### src/rtl/mult_pkg.sv
// ---------------------------------------------------------------------------
// mult_pkg: shared types and helpers for the sequential shift-and-add
// multiplier (mult_seq_ctrl and mult_shift_add_dp).
//   state_e    : controller FSM states IDLE / RUN / DONE
//   cnt_width(): bit width of the step counter for a given operand width
// ---------------------------------------------------------------------------
package mult_pkg;

  typedef enum logic [1:0] {
    ST_IDLE = 2'd0,
    ST_RUN  = 2'd1,
    ST_DONE = 2'd2
  } state_e;

  // The counter has to hold 0..width-1. A width of 2 still needs one bit,
  // so the result never drops below 1.
  function automatic int cnt_width(input int width);
    return (width <= 2) ? 1 : $clog2(width);
  endfunction

endpackage

### src/rtl/mult_shift_add_dp.sv
// ---------------------------------------------------------------------------
// mult_shift_add_dp: datapath of the shift-and-add multiplier.
// It holds the multiplicand (a_q) and the accumulator {hi_q, lo_q}.
// hi_q is WIDTH+1 bits so that the add carry has somewhere to land.
// lo_q starts as the multiplier and fills with product bits as it shifts.
//
// Optional feature (macro EARLY_TERM_EN): the extra_shift input adds further
// right shifts on top of the normal single-bit shift in the same step.
//
// Ports
//   clk, rst_n    clock, asynchronous active-low reset
//   load          capture op_a, load op_b into lo, clear hi
//   step          one add-then-shift step
//   op_a, op_b    operands (WIDTH bits each)
//   extra_shift   additional shift amount (EARLY_TERM_EN builds only)
//   acc_o         {hi[WIDTH-1:0], lo}; this is the product once all steps are done
// ---------------------------------------------------------------------------
module mult_shift_add_dp
  import mult_pkg::*;
#(
  parameter int WIDTH = 4,
  parameter int CW    = cnt_width(WIDTH)
) (
  input  logic               clk,
  input  logic               rst_n,
  input  logic               load,
  input  logic               step,
  input  logic [WIDTH-1:0]   op_a,
  input  logic [WIDTH-1:0]   op_b,
`ifdef EARLY_TERM_EN
  input  logic [CW-1:0]      extra_shift,
`endif
  output logic [2*WIDTH-1:0] acc_o
);

  logic [WIDTH-1:0] a_q, a_d;
  logic [WIDTH:0]   hi_q, hi_d;
  logic [WIDTH-1:0] lo_q, lo_d;
  logic [WIDTH:0]   sum;
  logic [2*WIDTH:0] shifted;
`ifdef EARLY_TERM_EN
  logic [CW:0]      shamt;
`endif

  always_comb begin
    a_d  = a_q;
    hi_d = hi_q;
    lo_d = lo_q;
    // hi_q is always below 2**WIDTH at the start of a step, because the
    // previous shift cleared the carry bit. So this sum cannot overflow WIDTH+1 bits.
    sum  = lo_q[0] ? (hi_q + {1'b0, a_q}) : hi_q;
`ifdef EARLY_TERM_EN
    shamt   = {1'b0, extra_shift} + {{CW{1'b0}}, 1'b1};
    shifted = {sum, lo_q} >> shamt;
`else
    shifted = {sum, lo_q} >> 1;
`endif
    if (load) begin
      a_d  = op_a;
      hi_d = '0;
      lo_d = op_b;
    end else if (step) begin
      hi_d = shifted[2*WIDTH:WIDTH];
      lo_d = shifted[WIDTH-1:0];
    end
  end

  always_ff @(posedge clk or negedge rst_n) begin
    if (!rst_n) begin
      a_q  <= '0;
      hi_q <= '0;
      lo_q <= '0;
    end else begin
      a_q  <= a_d;
      hi_q <= hi_d;
      lo_q <= lo_d;
    end
  end

  assign acc_o = {hi_q[WIDTH-1:0], lo_q};

endmodule

### src/rtl/mult_seq_ctrl.sv
// ---------------------------------------------------------------------------
// mult_seq_ctrl: sequencing controller for the unsigned shift-and-add
// multiplier. It accepts one request, runs one add-shift step per clock,
// then holds the 2*WIDTH-bit product until the consumer takes it.
//
// Handshake semantics (both sides):
//   - A transfer happens on a rising edge where valid && ready.
//   - Request side: in_ready is high only in IDLE. op_a/op_b are sampled on
//     the accepting edge. in_valid is ignored in RUN and DONE.
//   - Response side: out_valid rises WIDTH clocks after the accepting edge.
//     out_valid and product stay constant until out_valid && out_ready.
//     The next request can be accepted on the edge after that handshake.
//
// Optional feature (macro EARLY_TERM_EN): the controller can finish early
// once no set multiplier bits remain. The remaining shifts are then done
// in one cycle. In that build the latency is max(1, msb_index(op_b)+1).
//
// Ports
//   clk, rst_n            clock, asynchronous active-low reset
//   in_valid, in_ready    request handshake
//   op_a, op_b            multiplicand, multiplier (unsigned, WIDTH bits)
//   out_valid, out_ready  response handshake
//   product               op_a*op_b (2*WIDTH bits)
//   busy                  high while in RUN or DONE
// ---------------------------------------------------------------------------
module mult_seq_ctrl
  import mult_pkg::*;
#(
  parameter int WIDTH = 4
) (
  input  logic               clk,
  input  logic               rst_n,
  input  logic               in_valid,
  output logic               in_ready,
  input  logic [WIDTH-1:0]   op_a,
  input  logic [WIDTH-1:0]   op_b,
  output logic               out_valid,
  input  logic               out_ready,
  output logic [2*WIDTH-1:0] product,
  output logic               busy
);

  localparam int CW = cnt_width(WIDTH);
  localparam logic [CW-1:0] LAST_CNT = CW'(WIDTH - 1);

  state_e        state_q, state_d;
  logic [CW-1:0] cnt_q, cnt_d;
  logic          out_valid_q, out_valid_d;
  logic          busy_q, busy_d;
  logic          dp_load;
  logic          dp_step;
  logic          finish;
  logic [2*WIDTH-1:0] acc;

`ifdef EARLY_TERM_EN
  logic [CW-1:0]    extra_shift;
  logic [WIDTH-1:0] rem_mask;
  logic             rem_zero;

  // After this step, the multiplier bits still to be consumed sit in
  // (acc_lo >> 1)[WIDTH-2-cnt:0]. The mask keeps exactly those
  // WIDTH-1-cnt positions.
  always_comb begin
    rem_mask = {WIDTH{1'b1}} >> ({1'b0, cnt_q} + {{CW{1'b0}}, 1'b1});
    rem_zero = (((acc[WIDTH-1:0] >> 1) & rem_mask) == '0);
  end
`endif

  always_comb begin
    state_d     = state_q;
    cnt_d       = cnt_q;
    out_valid_d = out_valid_q;
    busy_d      = busy_q;
    dp_load     = 1'b0;
    dp_step     = 1'b0;
    finish      = 1'b0;
`ifdef EARLY_TERM_EN
    extra_shift = '0;
`endif
    case (state_q)
      ST_IDLE: begin
        if (in_valid) begin
          dp_load = 1'b1;
          cnt_d   = '0;
          busy_d  = 1'b1;
          state_d = ST_RUN;
        end
      end
      ST_RUN: begin
        dp_step = 1'b1;
        finish  = (cnt_q == LAST_CNT);
`ifdef EARLY_TERM_EN
        if (rem_zero) begin
          // Only zero multiplier bits remain. Fold all the remaining
          // pure shifts into this step.
          finish      = 1'b1;
          extra_shift = LAST_CNT - cnt_q;
        end
`endif
        if (finish) begin
          cnt_d       = '0;
          out_valid_d = 1'b1;
          state_d     = ST_DONE;
        end else begin
          cnt_d = cnt_q + {{(CW-1){1'b0}}, 1'b1};
        end
      end
      ST_DONE: begin
        if (out_ready) begin
          out_valid_d = 1'b0;
          busy_d      = 1'b0;
          state_d     = ST_IDLE;
        end
      end
      default: begin
        out_valid_d = 1'b0;
        busy_d      = 1'b0;
        state_d     = ST_IDLE;
      end
    endcase
  end

  always_ff @(posedge clk or negedge rst_n) begin
    if (!rst_n) begin
      state_q     <= ST_IDLE;
      cnt_q       <= '0;
      out_valid_q <= 1'b0;
      busy_q      <= 1'b0;
    end else begin
      state_q     <= state_d;
      cnt_q       <= cnt_d;
      out_valid_q <= out_valid_d;
      busy_q      <= busy_d;
    end
  end

  mult_shift_add_dp #(
    .WIDTH (WIDTH),
    .CW    (CW)
  ) u_dp (
    .clk         (clk),
    .rst_n       (rst_n),
    .load        (dp_load),
    .step        (dp_step),
    .op_a        (op_a),
    .op_b        (op_b),
`ifdef EARLY_TERM_EN
    .extra_shift (extra_shift),
`endif
    .acc_o       (acc)
  );

  // in_ready is decoded from state, so it reads 1 while in reset.
  assign in_ready  = (state_q == ST_IDLE);
  assign out_valid = out_valid_q;
  assign busy      = busy_q;
  // The accumulator is frozen in DONE, so product is steady while out_valid=1.
  assign product   = acc;

endmodule
### config.mk
export PLATFORM = asap7
export DESIGN_NAME = mult_seq_ctrl
export DESIGN_NICKNAME = d
export VERILOG_FILES = /design/src/rtl/mult_pkg.sv /design/src/rtl/mult_shift_add_dp.sv /design/src/rtl/mult_seq_ctrl.sv
export SDC_FILE = /design/constraint.sdc
export NUM_CORES = 1
export LEC_CHECK = 0
export ABC_CLOCK_PERIOD_IN_PS = 425
export BUFFER_PORTS_ARGS = -buffer_cell BUFx3_ASAP7_75t_R
export CAP_MARGIN = 20
export CORE_ASPECT_RATIO = 1.5
export CORE_MARGIN = 1
export CORE_UTILIZATION = 40
export CORNER = TC
export DETAILED_ROUTE_END_ITERATION = 16
export PLACE_DENSITY = 0.7
export SYNTH_ARGS = -nofsm -noshare
export SYNTH_HDL_FRONTEND = slang
export SYNTH_SLANG_ARGS = --single-unit
### constraint.sdc
# times in ps, capacitances in fF
create_clock -name clk -period 425 [get_ports clk]
set_clock_uncertainty 20 [all_clocks]
set_input_delay 21.25 -clock clk [delete_from_list [all_inputs] [get_ports clk]]
set_output_delay 21.25 -clock clk [all_outputs]
set_load 2 [all_outputs]
==> results of run 1 <==
-- per-layer routing --
metal / global-route usage, % / routed length [um] / vias up
M7: 0 / 0 / -
M6: 0 / 0 / 0
M5: 2.04 / 12 / 0
M4: 1.64 / 19 / 17
M3: 13.8 / 168 / 55
M2: 11.0 / 98 / 642
M1: - / - / 449
-- final cells by class --
cell class / instances / area (um^2) / share of cell area, %
inverters: 17 / 0.860 / 4.28
clock buffers: 4 / 0.394 / 1.96
tie cells: 18 / 0.787 / 3.92
flip-flops and latches: 18 / 6.82 / 34.0
well taps: 54 / 1.57 / 7.84
repair buffers: 42 / 3.38 / 16.8
multi-input cells: 60 / 6.25 / 31.2
-- what timing repair did --
action,in CTS,in global routing
setup buffers,0,0
hold endpoints to repair,31,0
hold buffers,20,0
-- power breakdown --
group	total [mW]	leakage (nW)	internal, mW	switching (mW)
sequential	0.104	2.98	0.0765	0.0273
clock	0.0313	0.443	0.0152	0.0161
combinational	0.147	10.4	0.0770	0.0702
total	0.282	13.8	0.169	0.114
-- sequential cells by signal (all words and copies together), names as in the netlist --
signal / cells
busy: 1
cnt_q: 2
out_valid: 1
state_q: 2
u_dp.a_q: 4
u_dp.hi_q: 4
u_dp.lo_q: 4
-- worst max-delay path: stages (launching register included) --
cell	delay (ps)
DFFASRHQNx1_ASAP7_75t_R	104
AND3x1_ASAP7_75t_R	79
AO32x1_ASAP7_75t_R	43
AO21x1_ASAP7_75t_R	16
BUFx2_ASAP7_75t_R	18
-- placed cells by master (no fill, tap or decap), types with 2 or more instances in the layout --
cell                     synthesis  routed
AO32x1_ASAP7_75t_R               9       9
MAJx2_ASAP7_75t_R                2       2
AND2x2_ASAP7_75t_R               7       7
AND3x1_ASAP7_75t_R               3       3
OAI21x1_ASAP7_75t_R              4       4
OR3x1_ASAP7_75t_R                4       4
BUFx2_ASAP7_75t_R                0      23
INVx2_ASAP7_75t_R                3       3
BUFx3_ASAP7_75t_R                1      22
NAND2x1_ASAP7_75t_R              2       2
OR2x2_ASAP7_75t_R                2       2
AO21x1_ASAP7_75t_R              13      13
DFFASRHQNx1_ASAP7_75t_R         18      18
INVx1_ASAP7_75t_R               12      12
TIEHIx1_ASAP7_75t_R              1      18
NOR2x1_ASAP7_75t_R               2       2
-- how the worst max path moves through the flow --
stage | start | cells after the start | slack, ps | to
final | state_q[1] | 4 | 131 | u_dp.lo_q[3]
after floorplan | u_dp.a_q[0] | 5 | 171 | u_dp.hi_q[1]
after global placement | state_q[1] | 3 | 155 | u_dp.lo_q[3]
after global routing | state_q[1] | 4 | 123 | u_dp.lo_q[3]
after detailed placement | state_q[1] | 3 | 152 | u_dp.lo_q[3]
after CTS | state_q[1] | 4 | 133 | u_dp.lo_q[3]
-- kinds of logic (layout without fill, tap and decap cells) --
kind of cell,count (synthesis),in the layout
buffers and inverters,21,63
DFF,18,18
AOI/OAI and AO/OA,31,31
other,1,18
xor gates and xnor gates,1,1
adders and majority gates,3,3
and+or+nand+nor,25,25
-- through the flow --
stage / power (mW) / hold WS [ps] / area [um^2] / instances
after global placement: 0.240 / 6.14 / 18.2 / 189
after CTS: 0.283 / 2.36 / 20.1 / 213
after detailed placement: 0.242 / 6.41 / 18.2 / 189
after floorplan: 0.222 / -19.9 / 15.5 / 117
final: 0.282 / 3.15 / 20.1 / 213
after global routing: 0.293 / 0.761 / 20.1 / 213
==> results.md, run 1 <==
* Outcome: finished clean
* Post-detailed-route via-to-cell ratio at 5.46
* Top_reg_cell synth: DFFASRHQNx1_ASAP7_75t_R
* Fraction of synthesis flops using an asynchronous set or reset pin at 100%
* Crit start category: register
* Min-Delay Path Depth at 4
* Die Wd at 6.95 um
* Area contributors post-synth: DFFASRHQNx1_ASAP7_75t_R, AO21x1_ASAP7_75t_R, AO32x1_ASAP7_75t_R, AND2x2_ASAP7_75t_R, BUFx12f_ASAP7_75t_R
* Vias in the first global route at 1188
* Worst setup path class: register to register
* Required time of the critical path at 438 ps
* Worst path arrival time at 307 ps
* TritonCTS clock tree: built
* Xor/xnor cell area share of the yosys netlist at 1.09%
* Worst Tran Pin Value at 102 ps
* Floorplan core area at 35.8 um^2
* Leakage power at 13.8 nW
* RSZ-0062 raised after global routing: false
* Die outline height at 9.43 um
* Final count of pins violating max slew at 0
* Starting density of the core at 41.1%
* Worst-Skew Late Latency at 45 ps
* List of most frequent post-synthesis cells: DFFASRHQNx1_ASAP7_75t_R, AO21x1_ASAP7_75t_R, INVx1_ASAP7_75t_R, AO32x1_ASAP7_75t_R, AND2x2_ASAP7_75t_R
* Post-synthesis instance area at 14.7 um^2
* Final weighted congestion in routability-driven placement at 0.497
* Fill cell count at 200
* Count of instances resized after the clock tree is built at 0
* Quantity of I/O buffers inserted on ports at 22
* Number of cells produced by synthesis at 100
* Number of buffers on the longest clock path at 2
* Number of warnings printed during yosys synthesis at 1
* HP Start: op_a[2]
* Final total negative setup slack at 0 ps
* Synth top area share at 46.4%
* Number of failing setup endpoints in the final timing report at 0
* Synthesized-area fraction occupied by ao, oa, aoi and oai cells at 22.7%
* Post-detailed-route wirelength per cell at 1.40 um
* Count of endpoints failing hold in the final timing report at 0
* R2R cell count at 4
* Num Clock Sinks at 18
* Final cycle utilization of the critical path at 69.1%
* Number of max-cap violations at 0
* Normalized max-slew margin at 68.0%
* Vias post-DR at 1163
* Cell taking the most area after synthesis: DFFASRHQNx1_ASAP7_75t_R
* CP endpoint kind: register
* Most used standard cell by instance count after synthesis: DFFASRHQNx1_ASAP7_75t_R
* Pwr/cell area at 14100 nW/um^2
* Total global-route track usage at 5.94%
* Placement Setup Slack at 152 ps
* Worst IR drop on VDD at 4520 uV
* Pin count of the biggest net entering global routing at 19
* Number of storage elements in the synthesis netlist at 18
* End point of the most critical hold path: u_dp.a_q[2]
* Number of CTS-inserted buffers at 3
* Min setup slack post-route at 131 ps
* Utilization after layout at 56.0%
* Antenna cell count at 0
* Area growth from synthesis to layout at 36.5%
* Number of DRC violations after detailed-routing iteration 0 at 30
* R2R setup slack at 131 ps
* Largest family of logic cells by synthesized area: compound AO/OA/AOI/OAI gates
* Synthesized-area fraction occupied by and/or/nand/nor cells at 15.6%
* Critical Path Fanout Max at 14
* Adder and majority gate portion of the synthesized area at 3.17%
* Wire length reported by the detailed router at 298 um
* Clock-pin slew on the worst setup and hold paths at 32 ps
* CTS HTree Levels at 1
* Site row count at 27
* Worst r2r dst: u_dp.lo_q[3]
* Sequential fraction of the synthesis area at 46.4%
* Global-route wire length before repair at 503 um
* Fraction of layout instances using a drive strength above 1 at 42.1%
* Clock root buffer: BUFx2_ASAP7_75t_R
* Layout net count at 173
* Critical R2R Launch: state_q[1]
* Post-detailed-placement half-perimeter wirelength at 222 um
* Grt total ovfl at 0
* Worst Hold Class: input pin to register
* Full die area at 65.5 um^2
* Final critical-path required period at 294 ps
* First-pass iteration count of the detailed router at 3
* Post-synthesis area per instance at 0.147 um^2
* Peak Freq at 3.41 GHz
* Ports placed on the boundary at 23
* Synth unique cells at 31
* Antenna violation net count after detailed routing at 0
* Number of remaining DRC errors at 0
Note: power is estimated with default switching activity, not from simulation.
==> run 2, diff against run 1 <==
--- a/config.mk
+++ b/config.mk
@@ -5,7 +5,7 @@
 export SDC_FILE = /design/constraint.sdc
 export NUM_CORES = 1
 export LEC_CHECK = 0
-export ABC_CLOCK_PERIOD_IN_PS = 425
+export ABC_CLOCK_PERIOD_IN_PS = 310
 export BUFFER_PORTS_ARGS = -buffer_cell BUFx3_ASAP7_75t_R
 export CAP_MARGIN = 20
 export CORE_ASPECT_RATIO = 1.5
==> constraint.sdc (replaced) <==
# times in ps, capacitances in fF
create_clock -name clk -period 310 [get_ports clk]
set_clock_uncertainty 20 [all_clocks]
set_input_delay 15.5 -clock clk [delete_from_list [all_inputs] [get_ports clk]]
set_output_delay 15.5 -clock clk [all_outputs]
set_load 2 [all_outputs]
==> run 2 against run 1 <==
  * Register-to-register slack got worse by 100 ps
  * Utilization rose by 2.3 points
  * Via count rose by 4.9%
  * Global-route usage rose by 0.31 points
  * Critical endpoint unchanged
  * Count of clock-buffer cells in the layout did not move
  * Largest cell class unchanged
  * Sequential cell count did not move
==> results.md, run 2 (synthesis results as in run 1) <==
* Vias post-DR at 1220 (was 1163)
* Worst IR drop on VDD at 6370 uV (was 4520 uV)
* Post-detailed-placement half-perimeter wirelength at 228 um (was 222 um)
* Fraction of layout instances using a drive strength above 1 at 45.9% (was 42.1%)
* Net switching share of the total power at 40.0% (was 40.3%)
* Worst path cell trace: AND3x1 -> AO32x1 -> AO21x1 -> BUFx2 (unchanged)
* Critical Path Fanout Max at 13 (was 14)
* Worst Tran Pin Value at 105 ps (was 102 ps)
* Final total negative setup slack at 0 ps (unchanged)
* Internal power contribution at 238 uW (was 169 uW)
* Peak Freq at 3.58 GHz (was 3.41 GHz)
* Antenna cell count at 0 (unchanged)
* Final critical-path required period at 279 ps (was 294 ps)
* Required time of the critical path at 323 ps (was 438 ps)
* Normalized max-slew margin at 67.1% (was 68.0%)
* Pwr/cell area at 19000 nW/um^2 (was 14100 nW/um^2)
* Switching pwr at 158 uW (was 114 uW)
* Worst setup path class: register to register (unchanged)
* Die outline height at 9.43 um (unchanged)
* Worst hold slack at 2.08 ps (was 3.15 ps)
* Final count of pins violating max slew at 0 (unchanged)
* Global-route wire length before repair at 523 um (was 503 um)
* Number of DRC violations after detailed-routing iteration 0 at 46 (was 30)
* Most frequent standard cell in the layout excluding fill and tap cells: BUFx2_ASAP7_75t_R (unchanged)
* Number of buffers on the longest clock path at 2 (unchanged)
* Post-detailed-route wirelength per cell at 1.39 um (was 1.40 um)
* Total global-route track usage at 6.25% (was 5.94%)
* CP endpoint kind: register (unchanged)
* Largest registers: u_dp.a_q (4), u_dp.hi_q (4), u_dp.lo_q (4) (unchanged)
* Min setup slack post-route at 31.1 ps (was 131 ps)
* Grt total ovfl at 0 (unchanged)
* Ports placed on the boundary at 23 (unchanged)
* Vias in the first global route at 1242 (was 1188)
* Site row count at 27 (unchanged)
* CP delay by family, top: flip-flops (unchanged)
* Fill cell count at 204 (was 200)
* Number of CTS-inserted buffers at 3 (unchanged)
* Number of failing setup endpoints in the final timing report at 0 (unchanged)
* Antenna violation net count after detailed routing at 0 (unchanged)
* RSZ-0062 raised after global routing: false (unchanged)
* Area growth from synthesis to layout at 42.0% (was 36.5%)
* Starting density of the core at 41.1% (unchanged)
* Sequential group share of total power at 35.4% (was 36.8%)
* Number of remaining DRC errors at 0 (unchanged)
* Cell type of the slowest stage on the worst timing path: DFFASRHQNx1_ASAP7_75t_R (unchanged)
* Floorplan core area at 35.8 um^2 (unchanged)
* Post-detailed-route via-to-cell ratio at 5.45 (was 5.46)
* Clock root buffer: BUFx2_ASAP7_75t_R (unchanged)
* Full die area at 65.5 um^2 (unchanged)
* First-pass iteration count of the detailed router at 3 (unchanged)
* Crit start category: register (unchanged)
* Worst Hold Class: input pin to register (unchanged)
* Combinational share of power at 53.9% (was 52.1%)
* Final Power at 396 uW (was 282 uW)
* Count of endpoints failing hold in the final timing report at 0 (unchanged)
* CTS HTree Levels at 1 (unchanged)
* Clock-pin slew on the worst setup and hold paths at 32 ps (about the same)
* Final weighted congestion in routability-driven placement at 0.524 (was 0.497)
* Worst-Skew Late Latency at 45 ps (about the same)
* Layout net count at 184 (was 173)
* Num Clock Sinks at 18 (unchanged)
* Slowest Stage Delay on Critical Path at 89 ps (was 104 ps)
* Final cycle utilization of the critical path at 90.0% (was 69.1%)
* Quantity of I/O buffers inserted on ports at 22 (unchanged)
* Leakage power at 14.8 nW (was 13.8 nW)
* Wire length reported by the detailed router at 311 um (was 298 um)
* Number of max-cap violations at 0 (unchanged)
* TritonCTS clock tree: built (unchanged)
* Combined buffer and inverter count along the critical path at 1 (unchanged)
* Worst path arrival time at 292 ps (was 307 ps)
* Highest-count cells in the layout ignoring fill and taps: BUFx2_ASAP7_75t_R, BUFx3_ASAP7_75t_R, DFFASRHQNx1_ASAP7_75t_R, TIEHIx1_ASAP7_75t_R, AO21x1_ASAP7_75t_R (unchanged)
* Outcome: finished clean (unchanged)
* Die Wd at 6.95 um (unchanged)
* Placement Setup Slack at 49.4 ps (was 152 ps)
* Pin count of the biggest net entering global routing at 19 (unchanged)
* Share of power burned in the clock network at 10.7% (was 11.1%)
[run 2: worst reg2reg max path, delay by kind of cell, from the launching register on]
family	cells	stage delay [ps]
AO/OA/AOI/OAI	2	63
AND/OR/NAND/NOR	1	77
flip-flops	1	89
buffers and inverters	1	18
[run 2: cell type report]
type                            instances  area (um^2)  share of cell area, %
Timing Repair Buffer                   53         4.20                   20.1
Clock buffer                            4        0.394                   1.88
Tap cell                               54         1.57                   7.54
Tie cell                               18        0.787                   3.77
Multi-Input combinational cell         60         6.25                   29.9
Sequential cell                        18         6.82                   32.7
Inverter                               17        0.860                   4.12
[run 2: metal layers]
layer	vias to the layer above	routed length, um	GRT usage, %
M1	471	-	-
M2	664	97	11.3
M3	67	170	14.3
M4	18	27	1.76
M5	0	15	2.75
M6	0	0	0
M7	-	0	0
[run 2: final timing paths]
path,depth (start not counted),from,slack (ps),endpoint
worst max-delay path,4,state_q[0],31,u_dp.lo_q[3]
worst min-delay path,4,in_valid,2,u_dp.hi_q[3]
worst max register to register,4,state_q[0],31,u_dp.lo_q[3]
worst min register to register,2,out_valid,49,out_valid
max in group asynchronous,5,rst_n,229,u_dp.lo_q[2]
min in group asynchronous,5,rst_n,14,u_dp.a_q[1]
[run 2: per-stage QoR]
| step | area [um^2] | std cells | utilization (%) |
|---|---|---|---|
| after floorplan | 15.5 | 117 | - |
| after global placement | 18.3 | 190 | 51.1 |
| after detailed placement | 18.3 | 190 | 51.1 |
| after CTS | 20.9 | 224 | 58.3 |
| after global routing | 20.9 | 224 | 58.3 |
| final | 20.9 | 224 | 58.3 |
[run 2: repair_timing]
item                      4_1_cts  5_1_grt
setup buffers                   0        0
hold buffers                   30        0
hold endpoints to repair       31        0
resized for setup               0        0
[run 2: power groups by stage]
stage          clock network, mW  logic, mW  registers [mW]
2_1_floorplan                  0      0.171           0.134
3_3_place_gp                   0      0.189           0.141
3_5_place_dp                   0      0.191           0.143
4_1_cts                   0.0429      0.213           0.140
5_1_grt                   0.0447      0.224           0.143
6_report                  0.0423      0.214           0.140
